[config.mk]
export PLATFORM = ihp-sg13g2
export DESIGN_NAME = button_debouncer_flat
export DESIGN_NICKNAME = d
export VERILOG_FILES = /design/src/rtl/button_debouncer_if.sv /design/src/rtl/button_debouncer.sv /design/src/flat_wrapper.sv
export SDC_FILE = /design/constraint.sdc
export NUM_CORES = 1
export LEC_CHECK = 0
export BUFFER_PORTS_ARGS = -buffer_cell sg13g2_buf_4
export CAP_MARGIN = 10
export CORE_MARGIN = 30
export CORE_UTILIZATION = 35
export CTS_BUF_LIST = sg13g2_buf_4 sg13g2_buf_8
export CTS_CLUSTER_DIAMETER = 60
export CTS_CLUSTER_SIZE = 7
export DETAILED_ROUTE_END_ITERATION = 7
export RECOVER_POWER = 100
export SLEW_MARGIN = 5
export SYNTH_ARGS = -nofsm -noshare
export SYNTH_HDL_FRONTEND = slang
export SYNTH_SLANG_ARGS = --single-unit
[constraint.sdc]
create_clock -name clk -period 1 [get_ports clk]
set_input_delay 0.15 -clock clk [delete_from_list [all_inputs] [get_ports clk]]
set_output_delay 0.15 -clock clk [all_outputs]
set_load 0.05 [all_outputs]
[src/rtl/button_debouncer_if.sv]
// rtl/button_debouncer_if.sv - raw button pins in, debounced levels and edge pulses out
interface button_debouncer_if #(
    parameter int N_BTN = 2
);
    logic [N_BTN-1:0] btn_n;
    logic [N_BTN-1:0] btn_level;
    logic [N_BTN-1:0] btn_press;
    logic [N_BTN-1:0] btn_release;

    modport master (
        output btn_n,
        input  btn_level,
        input  btn_press,
        input  btn_release
    );

    modport slave (
        input  btn_n,
        output btn_level,
        output btn_press,
        output btn_release
    );
endinterface

[src/rtl/button_debouncer.sv]
// rtl/button_debouncer.sv - per-channel 2-flop synchronizer, stability counter and press/release pulses
module button_debouncer #(
    parameter int N_BTN           = 2,
    parameter int DEBOUNCE_CYCLES = 500000
) (
    input  logic               clk,
    input  logic               rst_n,
    button_debouncer_if.slave  bus
);
    localparam int CNT_W = $clog2(DEBOUNCE_CYCLES);
    localparam logic [CNT_W-1:0] CNT_MAX = CNT_W'(DEBOUNCE_CYCLES - 1);

    logic [N_BTN-1:0] s1;
    logic [N_BTN-1:0] s2;
    logic [N_BTN-1:0] cur;
    logic [N_BTN-1:0] level_q;
    logic [N_BTN-1:0] press_q;
    logic [N_BTN-1:0] release_q;
    logic [CNT_W-1:0] cnt [N_BTN];

    // Pins are active-low; everything past the synchronizer works active-high.
    assign cur = ~s2;

    always_ff @(posedge clk) begin
        if (!rst_n) begin
            s1        <= '1;
            s2        <= '1;
            level_q   <= '0;
            press_q   <= '0;
            release_q <= '0;
            for (int i = 0; i < N_BTN; i++) begin
                cnt[i] <= '0;
            end
        end else begin
            s1 <= bus.btn_n;
            s2 <= s1;
            for (int i = 0; i < N_BTN; i++) begin
                press_q[i]   <= 1'b0;
                release_q[i] <= 1'b0;
                if (cur[i] == level_q[i]) begin
                    cnt[i] <= '0;
                end else if (cnt[i] == CNT_MAX) begin
                    // Disagreement has persisted DEBOUNCE_CYCLES samples: accept it.
                    level_q[i]   <= cur[i];
                    cnt[i]       <= '0;
                    press_q[i]   <= cur[i];
                    release_q[i] <= ~cur[i];
                end else begin
                    cnt[i] <= cnt[i] + 1'b1;
                end
            end
        end
    end

    assign bus.btn_level   = level_q;
    assign bus.btn_press   = press_q;
    assign bus.btn_release = release_q;
endmodule

[src/flat_wrapper.sv]
// flat-port wrapper written by rule: the top's interface ports become plain ports
module button_debouncer_flat 
#(
    parameter int N_BTN           = 2,
    parameter int DEBOUNCE_CYCLES = 500000
)
  (clk, rst_n, bus_btn_n, bus_btn_level, bus_btn_press, bus_btn_release);
  button_debouncer_if #(.N_BTN(N_BTN)) bus_i ();
  input  logic clk;
  input  logic rst_n;
  input wire logic [$bits(bus_i.btn_n)-1:0] bus_btn_n;
  output wire logic [$bits(bus_i.btn_level)-1:0] bus_btn_level;
  output wire logic [$bits(bus_i.btn_press)-1:0] bus_btn_press;
  output wire logic [$bits(bus_i.btn_release)-1:0] bus_btn_release;
  assign bus_i.btn_n = bus_btn_n;
  assign bus_btn_level = bus_i.btn_level;
  assign bus_btn_press = bus_i.btn_press;
  assign bus_btn_release = bus_i.btn_release;
  button_debouncer #(.N_BTN(N_BTN), .DEBOUNCE_CYCLES(DEBOUNCE_CYCLES)) u_core (.clk(clk), .rst_n(rst_n), .bus(bus_i));
endmodule
==> results by group, run 1 <==
Status
  – Result of the run: finished, violations left
  – Violated checks: negative setup slack

Final layout
  – Share of final-layout standard cells stronger than drive strength 1: 0.2753
  – Synthesis-to-layout area growth: 36.60%
  – Number of nets in the layout: 397
  – Antenna diode count: 0
  – Most used cells in the layout excluding fill and tap cells: buf_1, tiehi, nor3_2, dfrbpq_1, dfrbpq_2
  – Cell Count, Final, Fillers Out: 396
  – Leading cell type in the layout, fill and taps excluded: buf_1

Clock tree
  – TritonCTS clock tree: built
  – Clock buffer count from CTS: 9
  – Level count of the clock H-tree: 3
  – Hold-fix buffers at CTS: 0
  – Clock latency on the worst-skew pair: 0.23 ns
  – Maximum buffer depth of the clock tree: 2
  – Clock Root Buffer: buf_4
  – Clock tree sinks: 48
  – CTS clk-pin slew, worst paths: 0.05 ns

Logic synthesis
  – Yosys warning count: 1
  – Area share of the largest cell type after synthesis: 0.5247
  – Dominant register cell in the synthesized netlist: dfrbpq_1
  – Distinct cell type count after synthesis: 30
  – Portion of the post-synthesis area used by sequential elements: 0.5247
  – Area of the mapped netlist: 4482 um2
  – Cell count after synthesis: 243
  – Synthesized flop and latch total: 48
  – Post-synthesis area per instance: 18.44 um2
  – Cell type with the largest total area after synthesis: dfrbpq_1
  – Cell types occupying the most area after synthesis: dfrbpq_1, nor3_1, xnor2_1

GRT
  – Total global-route track usage: 0.03527
  – Number of antenna violations at the first check in global routing: 0
  – First-pass GRT wire length: 12,860 um
  – Largest net degree at the start of global routing: 9
  – Total global routing overflow: 0
  – Via count of the first global-routing pass: 2,219

Route
  – Detailed-routed wire length on Metal3: 3175 um
  – Total via count after detailed routing: 2,134
  – Wire length on Metal2: 4495 um
  – Routed wire length on Metal4: 210 um
  – Remaining antenna violation count: 0
  – Post-DR wirelength/cell: 19.96 um
  – TritonRoute pass-1 iters: 4
  – Vias per cell: 5.389
  – Aggregate routed wire length: 7903 um
  – Number of DRC markers in iteration 0: 87
  – Number of remaining DRC errors: 0

Timing
  – Unrepaired setup endpoints after global routing: true
  – Number of max-fanout violations in the final report: 0
  – Max-slew violations: 0
  – Setup WS post-layout: -0.06914 ns
  – Final setup skew: 0.007586 ns
  – Final setup vio count: 37
  – Crit share post-route: 1.069
  – Final period demand of the worst path: 1.069 ns
  – Worst slew pin tran: 0.2251 ns
  – Max Clk Rate: 935.3 MHz
  – Hold violation count in the final report: 0
  – Tightest slew margin relative to the limit: 0.9102

Hold path
  – Class of the tightest hold or removal check: input pin to flip-flop

Die
  – Total die area: 29,980 um2
  – Tapcell count: 0
  – Placeable core area: 12,370 um2
  – Initial standard-cell utilization of the core: 0.3624
  – Die height: 173.2 um
  – Overall die width: 173.2 um
  – Number of standard-cell rows in the floorplan: 29
  – Total I/O pin count: 10

Worst setup path
  – Cell type with the highest occurrence count on the critical path: nor4_2
  – Data arrival time of the worst path: 1.16 ns
  – Slowest cell delay on critical path: 0.26 ns
  – Maximum net fanout on the critical path: 3
  – Crit-path slowest cell: nor4_2
  – Critical path required time: 1.09 ns
  – Kind of critical path: flip-flop to flip-flop
  – Worst setup SP type: flip-flop
  – Crit path cell chain: nand4_1, nor4_2, mux2_1, nor4_2
  – CP endpoint kind: flip-flop
  – Setup slack on the worst flop-to-flop path: -0.07 ns

Placed design
  – Post-detailed-placement half-perimeter wirelength: 5402 um
  – Global placement routability congestion: 0.4768
  – Placed cells: 365
  – Number of buffers inserted by port buffering: 9

Power
  – Power density cells: 559.1 nW/um2
  – Worst ir drop on vdd: 14.03 mV
  – Sum of internal, switching and leakage power: 3.423 mW
  – Static leakage: 413.3 nW

Job
  – Maximum capacitance violations: 0
metrics by stage:
step	util	hold WS [ns]	TNS [ns]	cell area (um2)	setup WS [ns]
floorplan	-	0.2468	-0.6958	4903	-0.07308
global placement	0.4439	0.2579	-0.8941	5489	-0.05351
detailed placement	0.4439	0.2590	-1.119	5489	-0.07241
CTS	0.4759	0.05777	-0.4426	5884	-0.06294
global route	0.4951	0.05753	-3.310	6122	-0.1522
finish	0.4951	0.07148	-0.8545	6122	-0.06914
repair_timing:
action,in CTS,in global routing
endpoints found under the hold margin,0,0
endpoints found under the setup margin,40,41
pin swaps,21,34
setup buffers,14,5
gates cloned,0,0
resized for setup,24,44
logic make-up (layout without fill, tap and decap cells):
family                 count (synthesis)  in the layout  share of synthesized area
flip-flops                            48             48                     0.5247
multiplexers                           6              6                    0.02510
AO/OA/AOI/OAI                          5              5                    0.01012
buffers and inverters                 20            126                    0.04089
other                                  1             48                   0.001619
AND/OR/NAND/NOR                      131            131                     0.2939
XOR/XNOR                              32             32                     0.1036
cell type report:
type	count	area (um2)
timing repair buffer	103	912.6
clock inverter	5	27.22
tie	48	348.4
fill	726	6243
clock buffer	9	130.6
sequential	48	2395
multi-input combinational	174	2259
inverter	9	48.99
cell usage after synthesis (3+ instances only):
cell type,number
buf_2,3
nor4_1,14
nor2b_1,8
and4_1,5
and3_1,5
nand2_1,7
nand3_1,11
nor2_1,13
xor2_1,16
and2_1,8
xnor2_1,16
inv_1,9
a21oi_1,3
nand4_1,14
buf_8,3
buf_1,5
mux2_1,4
dfrbpq_1,48
nor3_2,3
nor3_1,32
nand2b_1,4
where the power goes:
part	total [mW]	switching, mW	internal, mW
clock network	0.775	0.428	0.347
logic	0.0576	0.0404	0.0171
registers	2.59	0.00362	2.59
total	3.42	0.472	2.95
critical path: cells and delay by family, from the launching register on:
family / cells / cell delay, ns
muxes: 1 / 0.22
DFF: 1 / 0.19
and+or+nand+nor: 3 / 0.52
layer usage:
layer   global-route usage  share of wire  vias to the layer above
Metal2             0.09181           0.57                      926
Metal5                   0         0.0029                        -
Metal3             0.05352           0.40                       49
Metal4                   0          0.027                        2
Metal1                   -              -                     1157
path summary, 6_finish.rpt:
| kind | start | endpoint | cells past startpoint |
|---|---|---|---|
| worst max-delay path | u_core.cnt[1][2] | u_core.cnt[1][18] | 4 |
| worst min-delay path | bus_btn_n[1] | u_core.s1[1] | 2 |
| worst min register to register | u_core.s1[1] | u_core.s2[1] | 1 |
| worst max register to register | u_core.cnt[1][2] | u_core.cnt[1][18] | 4 |
registers in the layout (all words and copies together), names as in the netlist:
signal	count
u_core.bus.btn_level	2
u_core.bus.btn_press	2
u_core.bus.btn_release	2
u_core.cnt	38
u_core.s1	2
u_core.s2	2
Power figures use the tool's default switching activity.
==> run 2, diff against run 1 <==
--- a/config.mk
+++ b/config.mk
@@ -14,6 +14,7 @@
 export CTS_CLUSTER_SIZE = 7
 export DETAILED_ROUTE_END_ITERATION = 7
 export RECOVER_POWER = 100
+export SKIP_LAST_GASP = 1
 export SLEW_MARGIN = 5
 export SYNTH_ARGS = -nofsm -noshare
 export SYNTH_HDL_FRONTEND = slang
==> constraint.sdc (replaced) <==
create_clock -name clk -period 1 [get_ports clk]
set_input_delay 0.1 -clock clk [delete_from_list [all_inputs] [get_ports clk]]
set_output_delay 0.1 -clock clk [all_outputs]
set_load 0.05 [all_outputs]
==> results by group, run 2 (synthesis gave the netlist of run 1 again) <==
Status
  – Result of the run: finished, violations left
  – Violated checks: negative setup slack

Route
  – Wire length on Metal2: 4651 um
  – Number of remaining DRC errors: 0
  – Post-DR wirelength/cell: 20.36 um
  – Detailed-routed wire length on Metal3: 3215 um
  – TritonRoute pass-1 iters: 4
  – Remaining antenna violation count: 0
  – Number of DRC markers in iteration 0: 67
  – DR top layer: Metal4
  – Vias per cell: 5.362
  – Total via count after detailed routing: 2,134
  – Aggregate routed wire length: 8102 um
  – Routed wire length on Metal4: 235 um

GRT
  – Total global routing overflow: 0
  – Number of antenna violations at the first check in global routing: 0
  – Largest net degree at the start of global routing: 9
  – Total global-route track usage: 0.03546
  – Via count of the first global-routing pass: 2,267
  – First-pass GRT wire length: 12,720 um

Die
  – Number of standard-cell rows in the floorplan: 29
  – Tapcell count: 0
  – Total I/O pin count: 10
  – Initial standard-cell utilization of the core: 0.3624
  – Total die area: 29,980 um2
  – Placeable core area: 12,370 um2
  – Overall die width: 173.2 um
  – Die height: 173.2 um

Power
  – Power density cells: 545.0 nW/um2
  – Worst ir drop on vdd: 5.359 mV
  – Static leakage: 412.7 nW

Timing
  – Final Hold Slack: 0.03223 ns
  – Setup WS post-layout: -0.08765 ns
  – Number of max-fanout violations in the final report: 0
  – Max-slew violations: 0
  – Worst slew pin tran: 0.2253 ns
  – Tightest slew margin relative to the limit: 0.9102
  – Crit share post-route: 1.088
  – Final setup skew: 0.009002 ns
  – Hold violation count in the final report: 0
  – Max Clk Rate: 919.4 MHz
  – Final setup vio count: 25
  – Final period demand of the worst path: 1.088 ns
  – Unrepaired setup endpoints after global routing: true

Placed design
  – Post-placement worst setup slack: -0.08852 ns
  – Placed cells: 368
  – Global placement routability congestion: 0.4771
  – Number of buffers inserted by port buffering: 9
  – Placement Cell Area: 5501 um2
  – Post-detailed-placement half-perimeter wirelength: 5506 um

Hold path
  – Class of the tightest hold or removal check: input pin to flip-flop
  – Startpoint of the worst hold path: bus_btn_n[0]

Worst setup path
  – Maximum net fanout on the critical path: 4
  – Origin of the critical flop-to-flop path: u_core.cnt[1][6]
  – Worst setup SP type: flip-flop
  – Data arrival time of the worst path: 1.18 ns
  – CP endpoint kind: flip-flop
  – Worst setup startpoint: u_core.cnt[1][6]
  – End point of the critical path: u_core.cnt[1][17]
  – Setup slack on the worst flop-to-flop path: -0.09 ns
  – Kind of critical path: flip-flop to flip-flop
  – Logic depth of the worst register-to-register path: 4
  – Critical path required time: 1.10 ns
  – Worst R2R End: u_core.cnt[1][17]

Clock tree
  – Clock Root Buffer: buf_4
  – Maximum buffer depth of the clock tree: 2
  – CTS clk-pin slew, worst paths: 0.05 ns
  – Clock buffer count from CTS: 9
  – TritonCTS clock tree: built
  – Clock latency on the worst-skew pair: 0.23 ns
  – Clock tree sinks: 48
  – Level count of the clock H-tree: 3

Final layout
  – Largest Register: u_core.cnt
  – Most used cells in the layout excluding fill and tap cells: buf_1, tiehi, nor3_2, dfrbpq_1, dfrbpq_2
  – Number of nets in the layout: 400
  – Synthesis-to-layout area growth: 39.80%
  – Antenna diode count: 0
  – Share of final-layout standard cells stronger than drive strength 1: 0.2990
  – Post-route design area: 6265 um2
  – Leading cell type in the layout, fill and taps excluded: buf_1
  – Core occupancy in the finished layout: 0.5067
  – Max reg flops: 38
  – FILL cells: 695
  – Cell Count, Final, Fillers Out: 398

Job
  – Maximum capacitance violations: 0
-- run 2: cell count changes in the layout (fill, tap and decap cells not counted), moves of 2 or more --
cell,delta
buf_8,+2
nor2b_1,-2
nor3_2,+2
nor2b_2,+2
nor3_1,-2
-- run 2: worst min path at each step --
stage                   endpoint  slack (ns)  cells after the start
floorplan           u_core.s1[0]        0.20                      1
global placement    u_core.s2[1]        0.26                      1
detailed placement  u_core.s2[1]        0.26                      1
CTS                 u_core.s1[1]       0.008                      2
global route        u_core.s1[0]       0.006                      2
finish              u_core.s1[0]        0.03                      2
-- run 2: area by class of cell --
type / count / area, um2 / share of cell area
clock buffer: 9 / 130.6 / 0.02085
clock inverter: 4 / 21.77 / 0.003475
inverter: 9 / 48.99 / 0.007819
multi-input combinational: 174 / 2301 / 0.3672
sequential: 48 / 2395 / 0.3823
tie: 48 / 348.4 / 0.05560
timing repair buffer: 106 / 1020 / 0.1628
-- run 2: repair_timing --
item | in CTS | in global routing
cloned | 0 | 0
hold buffers | 0 | 1
endpoints found under the setup margin | 40 | 41
endpoints found under the hold margin | 0 | 1
pin swaps | 14 | 41
setup buffers | 10 | 6
gates resized for setup | 29 | 55
-- run 2: where the power goes --
| part | switching [mW] | internal [mW] |
|---|---|---|
| registers | 0.00342 | 2.59 |
| logic | 0.0413 | 0.0177 |
| clock network | 0.421 | 0.343 |
| total | 0.466 | 2.95 |
-- run 2: layer usage --
| metal | GRT usage | vias to the layer above |
|---|---|---|
| Metal1 | - | 1159 |
| Metal2 | 0.09181 | 928 |
| Metal3 | 0.05239 | 47 |
| Metal4 | 0.002328 | 0 |
| Metal5 | 0 | - |
-- run 2: worst max-delay path, stage by stage, from the launching register on --
cell	delay (ns)
dfrbpq_2	0.20
nand4_1	0.19
nor4_2	0.25
mux2_1	0.22
nor4_2	0.09
-- run 2: metrics by stage --
stage	power [mW]	TNS (ns)
2_1_floorplan	2.659	-0.6958
5_1_grt	3.530	-3.113
3_5_place_dp	2.675	-1.480
4_1_cts	3.431	-0.2645
6_report	3.415	-0.7718
3_3_place_gp	2.675	-0.9281
